==> src/rtl/xor_tap_descrambler_if.sv <==
// Handshake bundle for the tap-XOR descrambler: tap-table load channel,
// scrambled-bit input stream and descrambled-bit output stream.
interface xor_tap_descrambler_if #(
    parameter int TAP_W = 8
);
    logic             cfg_start;
    logic             cfg_valid;
    logic [TAP_W-1:0] cfg_tap;
    logic             cfg_ready;
    logic             cfg_err;
    logic             in_valid;
    logic             in_bit;
    logic             in_ready;
    logic             out_valid;
    logic             out_bit;
    logic             out_ready;
    logic             synced;

    modport master (
        output cfg_start, cfg_valid, cfg_tap, in_valid, in_bit, out_ready,
        input  cfg_ready, cfg_err, in_ready, out_valid, out_bit, synced
    );

    modport slave (
        input  cfg_start, cfg_valid, cfg_tap, in_valid, in_bit, out_ready,
        output cfg_ready, cfg_err, in_ready, out_valid, out_bit, synced
    );
endinterface

==> src/rtl/xor_tap_descrambler.sv <==
// Self-synchronising descrambler: out = in ^ XOR(hist[tap[k]]), where hist holds
// the received (scrambled) bits. Tap table is loaded serially in CONFIG.
module xor_tap_descrambler #(
    parameter int REG_WIDTH   = 16,
    parameter int NUM_OF_TAPS = 15,
    parameter int TAP_W       = 8
) (
    input  logic                  clk,
    input  logic                  res,
    xor_tap_descrambler_if.slave  bus
);
    localparam int CNT_W  = $clog2(NUM_OF_TAPS + 1);
    localparam int SYNC_W = $clog2(REG_WIDTH + 1);

    typedef enum logic {
        S_CONFIG,
        S_RUN
    } state_t;

    state_t                       state;
    state_t                       state_nxt;
    logic [NUM_OF_TAPS*TAP_W-1:0] tap_table;
    logic [REG_WIDTH-1:0]         hist;
    logic [CNT_W-1:0]             tap_cnt;
    logic [SYNC_W-1:0]            sync_cnt;
    logic                         cfg_err_q;
    logic                         out_valid_q;
    logic                         out_bit_q;

    logic cfg_wr;
    logic last_tap;
    logic in_ready;
    logic in_acc;
    logic fb;

    // cfg_start wins over both load and stream traffic in the same cycle.
    always_comb begin
        cfg_wr   = (state == S_CONFIG) && bus.cfg_valid && !bus.cfg_start;
        last_tap = (tap_cnt == CNT_W'(NUM_OF_TAPS - 1));
        in_ready = (state == S_RUN) && (!out_valid_q || bus.out_ready);
        in_acc   = bus.in_valid && in_ready && !bus.cfg_start;
    end

    // NOTE: every always_comb output gets a default first so no path infers a latch.
    always_comb begin
        state_nxt = state;
        if (bus.cfg_start) begin
            state_nxt = S_CONFIG;
        end else begin
            case (state)
                S_CONFIG: if (cfg_wr && last_tap) state_nxt = S_RUN;
                S_RUN:    state_nxt = S_RUN;
                default:  state_nxt = S_CONFIG;
            endcase
        end
    end

    // Indices outside the history never match any i, so they contribute 0;
    // duplicates toggle fb twice and cancel.
    always_comb begin
        fb = 1'b0;
        for (int k = 0; k < NUM_OF_TAPS; k++) begin
            for (int i = 0; i < REG_WIDTH; i++) begin
                if (tap_table[k*TAP_W +: TAP_W] == TAP_W'(i)) fb = fb ^ hist[i];
            end
        end
    end

    // NOTE: sequential state uses non-blocking assignments only, so every flop
    // samples pre-edge values regardless of statement order.
    always_ff @(posedge clk) begin
        if (!res) state <= S_CONFIG;
        else      state <= state_nxt;
    end

    // NOTE: the tap table is a small flop array, not a RAM, so it is cleared with
    // everything else; a RUN with a partially stale table would be silent corruption.
    always_ff @(posedge clk) begin
        if (!res || bus.cfg_start) begin
            tap_table   <= '0;
            hist        <= '0;
            tap_cnt     <= '0;
            sync_cnt    <= '0;
            cfg_err_q   <= 1'b0;
            out_valid_q <= 1'b0;
            out_bit_q   <= 1'b0;
        end else begin
            if (cfg_wr) begin
                for (int k = 0; k < NUM_OF_TAPS; k++) begin
                    if (tap_cnt == CNT_W'(k)) tap_table[k*TAP_W +: TAP_W] <= bus.cfg_tap;
                end
                tap_cnt <= tap_cnt + 1'b1;
                if (bus.cfg_tap >= TAP_W'(REG_WIDTH)) cfg_err_q <= 1'b1;
            end

            if (in_acc) begin
                // History tracks the line bits, not the descrambled output.
                out_bit_q   <= bus.in_bit ^ fb;
                hist        <= {hist[REG_WIDTH-2:0], bus.in_bit};
                out_valid_q <= 1'b1;
                if (sync_cnt != SYNC_W'(REG_WIDTH)) sync_cnt <= sync_cnt + 1'b1;
            end else if (out_valid_q && bus.out_ready) begin
                out_valid_q <= 1'b0;
            end
        end
    end

    assign bus.cfg_ready = (state == S_CONFIG);
    assign bus.cfg_err   = cfg_err_q;
    assign bus.in_ready  = in_ready;
    assign bus.out_valid = out_valid_q;
    assign bus.out_bit   = out_bit_q;
    assign bus.synced    = (sync_cnt == SYNC_W'(REG_WIDTH));
endmodule

==> src/flat_wrapper.sv <==
// flat-port wrapper written by rule: the top's interface ports become plain ports
module xor_tap_descrambler_flat 
#(
    parameter int REG_WIDTH   = 16,
    parameter int NUM_OF_TAPS = 15,
    parameter int TAP_W       = 8
)
  (clk, res, bus_cfg_start, bus_cfg_valid, bus_cfg_tap, bus_in_valid, bus_in_bit, bus_out_ready, bus_cfg_ready, bus_cfg_err, bus_in_ready, bus_out_valid, bus_out_bit, bus_synced);
  xor_tap_descrambler_if #(.TAP_W(TAP_W)) bus_i ();
  input  logic clk;
  input  logic res;
  input wire logic [$bits(bus_i.cfg_start)-1:0] bus_cfg_start;
  input wire logic [$bits(bus_i.cfg_valid)-1:0] bus_cfg_valid;
  input wire logic [$bits(bus_i.cfg_tap)-1:0] bus_cfg_tap;
  input wire logic [$bits(bus_i.in_valid)-1:0] bus_in_valid;
  input wire logic [$bits(bus_i.in_bit)-1:0] bus_in_bit;
  input wire logic [$bits(bus_i.out_ready)-1:0] bus_out_ready;
  output wire logic [$bits(bus_i.cfg_ready)-1:0] bus_cfg_ready;
  output wire logic [$bits(bus_i.cfg_err)-1:0] bus_cfg_err;
  output wire logic [$bits(bus_i.in_ready)-1:0] bus_in_ready;
  output wire logic [$bits(bus_i.out_valid)-1:0] bus_out_valid;
  output wire logic [$bits(bus_i.out_bit)-1:0] bus_out_bit;
  output wire logic [$bits(bus_i.synced)-1:0] bus_synced;
  assign bus_i.cfg_start = bus_cfg_start;
  assign bus_i.cfg_valid = bus_cfg_valid;
  assign bus_i.cfg_tap = bus_cfg_tap;
  assign bus_i.in_valid = bus_in_valid;
  assign bus_i.in_bit = bus_in_bit;
  assign bus_i.out_ready = bus_out_ready;
  assign bus_cfg_ready = bus_i.cfg_ready;
  assign bus_cfg_err = bus_i.cfg_err;
  assign bus_in_ready = bus_i.in_ready;
  assign bus_out_valid = bus_i.out_valid;
  assign bus_out_bit = bus_i.out_bit;
  assign bus_synced = bus_i.synced;
  xor_tap_descrambler #(.REG_WIDTH(REG_WIDTH), .NUM_OF_TAPS(NUM_OF_TAPS), .TAP_W(TAP_W)) u_core (.clk(clk), .res(res), .bus(bus_i));
endmodule
==> config.mk <==
export PLATFORM = ihp-sg13g2
export DESIGN_NAME = xor_tap_descrambler_flat
export DESIGN_NICKNAME = d
export VERILOG_FILES = /design/src/rtl/xor_tap_descrambler_if.sv /design/src/rtl/xor_tap_descrambler.sv /design/src/flat_wrapper.sv
export SDC_FILE = /design/constraint.sdc
export NUM_CORES = 1
export LEC_CHECK = 0
export ABC_AREA = 1
export BUFFER_PORTS_ARGS = -buffer_cell sg13g2_buf_4
export CELL_PAD_IN_SITES_DETAIL_PLACEMENT = 0
export CELL_PAD_IN_SITES_GLOBAL_PLACEMENT = 2
export CORE_ASPECT_RATIO = 0.5
export CORE_MARGIN = 20
export CORE_UTILIZATION = 41
export CTS_BUF_LIST = sg13g2_buf_2
export CTS_CLUSTER_SIZE = 5
export DETAILED_ROUTE_END_ITERATION = 10
export PLACE_DENSITY = 0.9
export SETUP_SLACK_MARGIN = 0.1
export SYNTH_ARGS = -nofsm -noshare
export SYNTH_HDL_FRONTEND = slang
export SYNTH_SLANG_ARGS = --single-unit
==> constraint.sdc <==
create_clock -name clk -period 1.79 [get_ports clk]
set_clock_uncertainty 0.15 [all_clocks]
set_input_delay 0.358 -clock clk [delete_from_list [all_inputs] [get_ports clk]]
set_output_delay 0.358 -clock clk [all_outputs]
set_load 0.05 [all_outputs]
==> results of run 1 <==
## sequential cells by signal (all words and copies together) (netlist names)
register and cells:
u_core.state 1, u_core.tap_table 120, u_core.bus.out_valid 1, u_core.tap_cnt 4, u_core.hist 16, u_core.bus.out_bit 1
u_core.bus.cfg_err 1, u_core.sync_cnt 5
## repair_timing
| item | 4_1_cts | 5_1_grt |
|---|---|---|
| endpoints found under the hold margin | 28 | 3 |
| resized for setup | 43 | 27 |
| hold buffers | 11 | 2 |
| setup endpoints to repair | 1 | 2 |
| setup buffers | 12 | 8 |
| gates cloned | 0 | 0 |
| pin swaps | 30 | 27 |
## worst max-delay path by stage
| stage | startpoint | end | slack [ps] | cells after the start |
|---|---|---|---|---|
| CTS | u_core.tap_table[44] | u_core.bus.out_bit | 1 | 17 |
| floorplan | bus_out_ready | u_core.sync_cnt[4] | 120 | 11 |
| finish | u_core.hist[0] | u_core.bus.out_bit | -20 | 19 |
| global route | u_core.tap_table[62] | u_core.bus.out_bit | -160 | 16 |
| detailed placement | u_core.tap_table[39] | u_core.bus.out_bit | -80 | 16 |
| global placement | u_core.tap_table[84] | u_core.bus.out_bit | -50 | 18 |
## kinds of logic (layout without fill, tap and decap cells)
| kind of cell | Yosys count | count (layout) | share of synthesized area |
|---|---|---|---|
| flip-flops | 149 | 149 | 0.377 |
| XOR/XNOR | 26 | 26 | 0.0195 |
| AO/OA/AOI/OAI | 336 | 336 | 0.159 |
| other | 1 | 149 | 0.000375 |
| AND/OR/NAND/NOR | 713 | 713 | 0.309 |
| buffers and inverters | 298 | 522 | 0.135 |
## critical path, stage by stage (launching register included)
cell and delay (ps):
dfrbpq_2 240, buf_2 110, nand2_1 50, nand3_1 120
nand2_1 60, nand2_1 50, nor2_1 80, nor2_2 50
buf_2 90, inv_1 30, nand3_1 130, nand2_2 90
nand2b_2 60, nand2_1 40, nand2b_1 80, nand3_1 50
nand2_1 70, nand2_2 50, nand2_2 50, a21oi_2 50
## area by class of cell
class / instances / area, sq um / share of cell area
multi-input combinational: 1075 / 9520 / 0.420
sequential: 149 / 7360 / 0.325
timing repair buffer: 270 / 3080 / 0.136
inverter: 192 / 1140 / 0.0502
tie: 149 / 1080 / 0.0477
clock buffer: 49 / 445 / 0.0196
clock inverter: 11 / 59.9 / 0.00264
## power by group
part | switching (mW) | total, mW | internal [mW]
logic | 0.179 | 0.277 | 0.0980
clock network | 0.937 | 1.50 | 0.561
registers | 0.00483 | 4.48 | 4.47
total | 1.12 | 6.26 | 5.13
## synth_stat cells, drive strengths merged
master  number
tiehi        1
a221oi       1
xor2         5
buf        106
inv        192
nor2b       21
a21oi      163
nand4       11
xnor2       21
nor2       134
nand3      151
and2         2
and3         1
dfrbpq     149
nand2b      25
nor4         6
a22oi        4
nand2      334
nor3        28
o21ai      168
## stage by stage
step | instance area [sq um] | worst slack, ps | util | setup TNS, ps
finish | 22700 | -17.2 | 0.502 | -17.2
global route | 22700 | -163 | 0.502 | -163
global placement | 21600 | -46.3 | 0.477 | -46.3
detailed placement | 21600 | -82.8 | 0.477 | -82.8
floorplan | 20400 | 119 | - | 0
CTS | 22500 | 1.44 | 0.497 | 0
## layer usage
metal | GRT usage | routed length [um] | vias up
Metal1 | - | - | 5596
Metal2 | 0.197 | 21600 | 4670
Metal3 | 0.176 | 24500 | 243
Metal4 | 0.00175 | 1350 | 8
Metal5 | 0 | 81 | -
==> flow_summary.ini, run 1 <==
[cells_and_area]
diodes = 0
nets = 1901
fill_cells = 2799
area_growth_pct = 17.2
drive_above_1_share = 0.183
final_cell_mix = nand2_1, inv_1, o21ai_1
instances_no_fill = 1895
mostFrequentLayoutCell = nand2_1

[timing]
hold_viol = 0
fin_crit_sh = 1.01
whs_ps = 116
drv_fanout = 1
setup_violations = 1
min_period_ps = 1810
fmax_mhz = 553
fin_ws_ps = -17.2
tightest_slew_ps = 309
grt_setup_unrepaired = yes
maxSlewHeadroom = 0.877
drv_slew = 0

[run]
maxCapViolations = 0

[power_and_ir_drop]
finalPower_mw = 6.26
power.density_mw_per_mm2 = 276
leakage_nw = 1500
irDropWorstVdd_uv = 5030

[hold_path]
holdPathStages = 6
min_from = bus_cfg_valid
hold_class = in2reg
whs_endpoint = u_core.tap_cnt[1]

[yosys]
ys_seq_area_frac = 0.377
synthTopCellsByArea = dfrbpq_1, nand2_1, o21ai_1
syn-cell-area_sq_mm = 0.0194
netlist.area_leader.share = 0.377
synth_cells = 1523
ys_types = 32
yosysTopAreaCell = dfrbpq_1
yosysWarnings = 1
yosys_register_bits = 149
syn_area_per_cell_sq_um = 12.7

[detailed_routing]
viasPerCell = 5.55
dr.pass1.iters = 5
vias = 10517
ant_nets = 0
drt-total-wl_mm = 47.5
wire_per_inst_um = 25.1
drc = 0
drtIter0Drc = 503

[cts]
cts_sinks = 149
cts-root-buf = buf_2
clk_path_buf_depth = 3
clk_latency_ps = 480
cts_tree = built
cts_max_level = 5
cts_buffers = 49
clk_pin_slew_ps = 80

[global_route]
grt_max_degree = 17
grt.overflow.total = 0
grt_pass1_wl_mm = 72.0
grt_pass1_vias = 10587
grtUsageTotal = 0.0933
grt_antenna_before_repair = 1

[placed_design]
dp_hpwl_mm = 37.0
place_inst = 1802
portBuffers = 20
routabilityCongestion = 0.519

[floorplan]
dieArea_sq_mm = 0.0673
coreArea_sq_mm = 0.0452
initial_utilization = 0.428
rows = 39
fp.dieW_um = 347
ioPinCount = 21
die_h_um = 194
n_tap_cell = 0

[run_status]
status = finished with violations
violations = max-fanout violations, negative setup slack

[setup_path]
critPathArrivalTime_ps = 2020
crit_path_max_fanout = 6
endpoint_kind = register
required_ps = 2010
r2r-end = u_core.bus.out_bit
r2r_start = u_core.hist[0]
reg2regPathDepth = 19
worst_setup_path_start_kind = register
critical_path_class = reg2reg
rrSetupSlack_ps = -20
(Power assumes the default switching activity.)
==> run 2, diff against run 1 <==
--- a/config.mk
+++ b/config.mk
@@ -13,6 +13,7 @@
 export CORE_MARGIN = 20
 export CORE_UTILIZATION = 41
 export CTS_BUF_LIST = sg13g2_buf_2
+export CTS_CLUSTER_DIAMETER = 150
 export CTS_CLUSTER_SIZE = 5
 export DETAILED_ROUTE_END_ITERATION = 10
 export PLACE_DENSITY = 0.9
==> constraint.sdc (replaced) <==
create_clock -name clk -period 1.79 [get_ports clk]
set_clock_uncertainty 0.15 [all_clocks]
set_input_delay 0.179 -clock clk [delete_from_list [all_inputs] [get_ports clk]]
set_output_delay 0.179 -clock clk [all_outputs]
set_load 0.05 [all_outputs]
==> run 2 against run 1 <==
Compared with the run above:
- the flow still finishes with violations (max-fanout violations, negative setup slack)
- fmax about the same
- critical endpoint unchanged
- largest cell class unchanged
- worst setup slack better by 1.3 ps
- non-clock buffer count down 6
- cell count down 0.32%
- first-iteration DRC count up 9.7%
- highest routed layer unchanged
- flip-flop and latch count unchanged
- sequential power about the same
- core utilization down 0.30 points
- die area unchanged
- clock power about the same
- worst hold slack better by 6.5 ps
==> flow_summary.ini, run 2 (same netlist as run 1, synthesis figures left out) <==
[cts]
cts-root-buf = buf_2
cts_max_level = 5
cts_tree = built
clk_pin_slew_ps = 90
cts_buffers = 49
cts_sinks = 149
clk_latency_ps = 480
clk_path_buf_depth = 3

[power_and_ir_drop]
leakage_nw = 1510
p_comb_frac = 0.042
irDropWorstVdd_uv = 5470
power.share.switching = 0.176
p_seq_frac = 0.722
p_int_mw = 5.12
clkPwrFrac = 0.237
switching_power_mw = 1.09
power.density_mw_per_mm2 = 276

[setup_path]
r2r-end = u_core.bus.out_bit
worst_setup_path_start_kind = register
critPathArrivalTime_ps = 2030
reg2regPathDepth = 14
rrSetupSlack_ps = -20
r2r_start = u_core.hist[5]
crit_path_max_fanout = 5
endpoint_kind = register
required_ps = 2010
critical_path_class = reg2reg

[timing]
tightest_slew_ps = 294
min_period_ps = 1810
setup_violations = 1
hold_viol = 0
fin_ws_ps = -15.9
grt_setup_unrepaired = yes
drv_fanout = 1
fmax_mhz = 554
maxSlewHeadroom = 0.883
fin_crit_sh = 1.01
drv_slew = 0

[global_route]
grt_antenna_before_repair = 1
grt_pass1_wl_mm = 71.4
grt_pass1_vias = 10474
grt_max_degree = 17
grtUsageTotal = 0.0925
grt.overflow.total = 0

[floorplan]
initial_utilization = 0.428
n_tap_cell = 0
coreArea_sq_mm = 0.0452
ioPinCount = 21
die_h_um = 194
dieArea_sq_mm = 0.0673
rows = 39
fp.dieW_um = 347

[detailed_routing]
drt-total-wl_mm = 47.2
metal4_length_mm = 1.57
wl_metal3_mm = 24.1
drc = 0
wire_per_inst_um = 25.0
ant_nets = 0
viasPerCell = 5.61
dr.pass1.iters = 4
drtIter0Drc = 552
vias = 10600
wirelength_metal2_mm = 21.5

[placed_design]
place_area_sq_mm = 0.0213
routabilityCongestion = 0.511
place_ws_ps = -63.0
place_inst = 1789
portBuffers = 20
dp_hpwl_mm = 36.7

[cells_and_area]
mostFrequentLayoutCell = nand2_1
reg.largest.list = u_core.tap_table: 120 flops, u_core.hist: 16 flops, u_core.sync_cnt: 5 flops
post-route-util = 0.499
register_area_sq_mm = 0.00736
final_cell_mix = nand2_1, inv_1, o21ai_1
drive_above_1_share = 0.178
area_growth_pct = 16.5
largest_register_ffs = 120
multi_input_area_sq_mm = 0.00953
diodes = 0
instances_no_fill = 1889
nets = 1895
final_area_sq_mm = 0.0225
fill_cells = 2770
regMostFlops = u_core.tap_table

[run]
maxCapViolations = 0

[hold_path]
whs_endpoint = u_core.hist[0]
min_from = bus_in_bit
holdPathStages = 4
hold_class = in2reg

[run_status]
violations = max-fanout violations, negative setup slack
status = finished with violations
[run 2: cell types whose count changed in the layout (fill, tap and decap cells not counted), moves of 2 or more]
cell,before,now
buf_1,135,137
nand2_2,59,62
dlygate4sd3_1,13,18
dfrbpq_1,115,118
nand2_1,275,272
buf_8,36,27
dfrbpq_2,34,31
inv_8,0,2
buf_4,48,45
[run 2: timing repair]
action                                 CTS  global route
endpoints found under the hold margin  106             0
setup endpoints to repair                1            10
gates cloned                             0             0
resized for setup                       72            11
pin swaps                               46            13
setup buffers                           19             4
hold buffers                            19             0
[run 2: how the worst max path moves through the flow]
stage                         startpoint                 end  slack, ps  depth (start not counted)
finish                    u_core.hist[5]  u_core.bus.out_bit        -20                         14
global route        u_core.tap_table[23]  u_core.bus.out_bit       -150                         15
CTS                 u_core.tap_table[44]  u_core.bus.out_bit         20                         18
detailed placement  u_core.tap_table[80]  u_core.bus.out_bit        -60                         19
global placement    u_core.tap_table[84]  u_core.bus.out_bit        -40                         18
floorplan           u_core.bus.out_valid  u_core.sync_cnt[4]        100                         10
[run 2: metrics by stage]
step / hold WS (ps) / TNS, ps / power [mW]
finish: 122 / -15.9 / 6.21
global route: 51.1 / -146 / 6.41
CTS: 72.3 / 0 / 6.22
detailed placement: 129 / -63.0 / 4.79
global placement: 125 / -44.7 / 4.79
floorplan: 112 / 0 / 4.71
[run 2: routing by layer]
layer	global-route usage	part of all wire
Metal5	0	0.0010
Metal4	0.00149	0.033
Metal3	0.172	0.51
Metal2	0.200	0.46
[run 2: cell type report]
class | count | share of cell area
Clock inverter | 11 | 0.00266
Timing Repair Buffer | 264 | 0.129
Sequential cell | 149 | 0.326
Multi-Input combinational cell | 1075 | 0.423
Clock buffer | 49 | 0.0197
Tie cell | 149 | 0.0480
Inverter | 192 | 0.0513
[run 2: power by group through the flow]
stage / logic, mW / clock network [mW] / registers, mW
2_1_floorplan: 0.143 / 0 / 4.56
4_1_cts: 0.251 / 1.49 / 4.48
5_1_grt: 0.288 / 1.66 / 4.47
6_report: 0.258 / 1.47 / 4.48
3_5_place_dp: 0.229 / 0 / 4.56
3_3_place_gp: 0.225 / 0 / 4.56
[run 2: critical path: stages (launching register included)]
cell and delay (ps):
dfrbpq_2 260, buf_8 120, nand3_1 90, a21oi_1 90, nor3_1 50, nor2_1 100
buf_2 130, xnor2_1 110, xnor2_1 190, xnor2_1 140, nand2_2 80, nand2_2 40
nand2_2 50, nand2_2 40, a21oi_2 40
==> run 3, diff against run 2 <==
--- a/config.mk
+++ b/config.mk
@@ -6,7 +6,6 @@
 export NUM_CORES = 1
 export LEC_CHECK = 0
 export ABC_AREA = 1
-export BUFFER_PORTS_ARGS = -buffer_cell sg13g2_buf_4
 export CELL_PAD_IN_SITES_DETAIL_PLACEMENT = 0
 export CELL_PAD_IN_SITES_GLOBAL_PLACEMENT = 2
 export CORE_ASPECT_RATIO = 0.5
@@ -14,9 +13,9 @@
 export CORE_UTILIZATION = 41
 export CTS_BUF_LIST = sg13g2_buf_2
 export CTS_CLUSTER_DIAMETER = 150
-export CTS_CLUSTER_SIZE = 5
 export DETAILED_ROUTE_END_ITERATION = 10
-export PLACE_DENSITY = 0.9
+export DONT_BUFFER_PORTS = 1
+export PLACE_DENSITY = 0.89
 export SETUP_SLACK_MARGIN = 0.1
 export SYNTH_ARGS = -nofsm -noshare
 export SYNTH_HDL_FRONTEND = slang
==> run 3 against run 2 <==
Compared with the run above:
- sequential power barely moved
- via count down 0.42%
- critical endpoint unchanged
- the flow still finishes with violations (max-fanout violations, negative setup slack)
- highest routed layer unchanged
- combinational power decreased by 7%
- non-clock buffer count down 17
- worst setup slack better by 13 ps
==> flow_summary.ini, run 3 (same netlist as run 1, synthesis figures left out) <==
[setup_path]
critPathArrivalTime_ps = 1980
worstPathCellList = buf_1 > inv_2 > o21ai_1 > nor2_2 > nor2b_2 > xor2_1 > buf_2 > inv_2 > nand2_2 > nand2_2 > nand3_1 > nand2_2 > xnor2_1 > nand2_2 > nand2_2 > nand2_2 > nand2_2 > a21oi_2
required_ps = 1970
endpoint_kind = register
max_stage_delay_ps = 240
critPathLaunch = u_core.hist[13]
rrSetupSlack_ps = -3
cp_slowest_cell = dfrbpq_2
path_common_cell = nand2_2
r2r-end = u_core.bus.out_bit
crit_path_max_fanout = 4
r2r_start = u_core.hist[13]
crit_path_end = u_core.bus.out_bit
worst_setup_path_start_kind = register
reg2regPathDepth = 18
critical_path_class = reg2reg

[power_and_ir_drop]
p_int_mw = 5.10
irDropWorstVdd_uv = 6490
leakage_nw = 1520
p_comb_frac = 0.038
switching_power_mw = 1.13
power.density_mw_per_mm2 = 281
p_seq_frac = 0.719
clkPwrFrac = 0.243
power.share.switching = 0.181

[detailed_routing]
metal4_length_mm = 1.50
drtIter0Drc = 539
drc = 0
ant_nets = 0
wirelength_metal2_mm = 21.3
dr.pass1.iters = 5
wl_metal3_mm = 24.6
vias = 10556
viasPerCell = 5.64
drt-total-wl_mm = 47.6
wire_per_inst_um = 25.4

[global_route]
grt_max_degree = 17
grt_pass1_vias = 10361
grt_pass1_wl_mm = 71.1
grtUsageTotal = 0.0919
grt.overflow.total = 0
grt_antenna_before_repair = 1

[cells_and_area]
nets = 1878
reg.largest.list = u_core.tap_table: 120 flops, u_core.hist: 16 flops, u_core.sync_cnt: 5 flops
final_cell_mix = nand2_1, o21ai_1, inv_1
post-route-util = 0.490
regMostFlops = u_core.tap_table
fill_cells = 2808
largest_register_ffs = 120
diodes = 0
mostFrequentLayoutCell = nand2_1
register_area_sq_mm = 0.00736
area_growth_pct = 14.5
drive_above_1_share = 0.172
multi_input_area_sq_mm = 0.00950

[run]
maxCapViolations = 0

[floorplan]
n_tap_cell = 0
initial_utilization = 0.428
die_h_um = 194
ioPinCount = 21
rows = 39
fp.dieW_um = 347
dieArea_sq_mm = 0.0673
coreArea_sq_mm = 0.0452

[placed_design]
portBuffers = 0
routabilityCongestion = 0.523
dp_hpwl_mm = 35.7

[timing]
hold_viol = 0
fin_crit_sh = 1.00
drv_slew = 0
drv_fanout = 1
fmax_mhz = 558
whs_ps = 133
maxSlewHeadroom = 0.874
tns_ps = -2.82
tightest_slew_ps = 315
fin_ws_ps = -2.82
min_period_ps = 1790
setup_violations = 1
grt_setup_unrepaired = yes

[cts]
cts_buffers = 49
cts-root-buf = buf_2
clk_latency_ps = 460
clk_pin_slew_ps = 90
cts_tree = built
cts_sinks = 149
clk_path_buf_depth = 3
cts_max_level = 5

[run_status]
status = finished with violations
violations = max-fanout violations, negative setup slack

[hold_path]
hold_class = in2reg
min_from = bus_in_bit
[run 3: layer usage]
layer   vias to the layer above  track usage  part of all wire
Metal1                     5547            -                 -
Metal2                     4735        0.191              0.45
Metal3                      262        0.177              0.52
Metal4                       12            0             0.031
Metal5                        -            0            0.0043
[run 3: power by group through the flow]
stage          clock [mW]  sequential [mW]  combinational (mW)
2_1_floorplan           0             4.56               0.143
3_3_place_gp            0             4.56               0.153
3_5_place_dp            0             4.56               0.157
4_1_cts              1.53             4.47               0.220
5_1_grt              1.70             4.46               0.270
6_report             1.51             4.48               0.239
[run 3: per-stage QoR]
step	std cells	instance area (sq um)	worst slack (ps)	power, mW
final	1872	22200	-2.82	6.23
after global routing	1872	22200	-136	6.43
after CTS	1847	21900	21.0	6.23
after detailed placement	1762	20900	-77.4	4.72
after global placement	1762	20900	-62.0	4.72
after floorplan	1671	20400	103	4.71
[run 3: how the worst min path moves through the flow]
stage | end | slack, ps | depth (start not counted)
floorplan | u_core.sync_cnt[4] | 110 | 1
global placement | u_core.tap_table[62] | 120 | 2
detailed placement | u_core.tap_table[70] | 130 | 2
CTS | u_core.hist[0] | 90 | 3
global route | u_core.hist[0] | 60 | 3
finish | u_core.hist[0] | 130 | 3
[run 3: repair_timing]
item | CTS | global route
endpoints found under the setup margin | 1 | 43
gates resized for setup | 34 | 44
endpoints found under the hold margin | 141 | 0
hold buffers | 16 | 0
pin swaps | 31 | 17
setup buffers | 9 | 9
[run 3: final cells by class]
cell class | count | share of cell area
inverters | 192 | 0.0517
repair buffers | 247 | 0.117
clock buffers | 49 | 0.0200
flip-flops and latches | 149 | 0.332
clock inverters | 11 | 0.00270
multi-input cells | 1075 | 0.428
tie cells | 149 | 0.0488
[run 3: critical path: cells and delay by family, from the launching register on]
| kind | cells | cell delay, ps |
|---|---|---|
| DFF | 1 | 240 |
| AOI/OAI and AO/OA | 2 | 160 |
| and+or+nand+nor | 10 | 500 |
| buffers and inverters | 4 | 290 |
| xor gates and xnor gates | 2 | 320 |
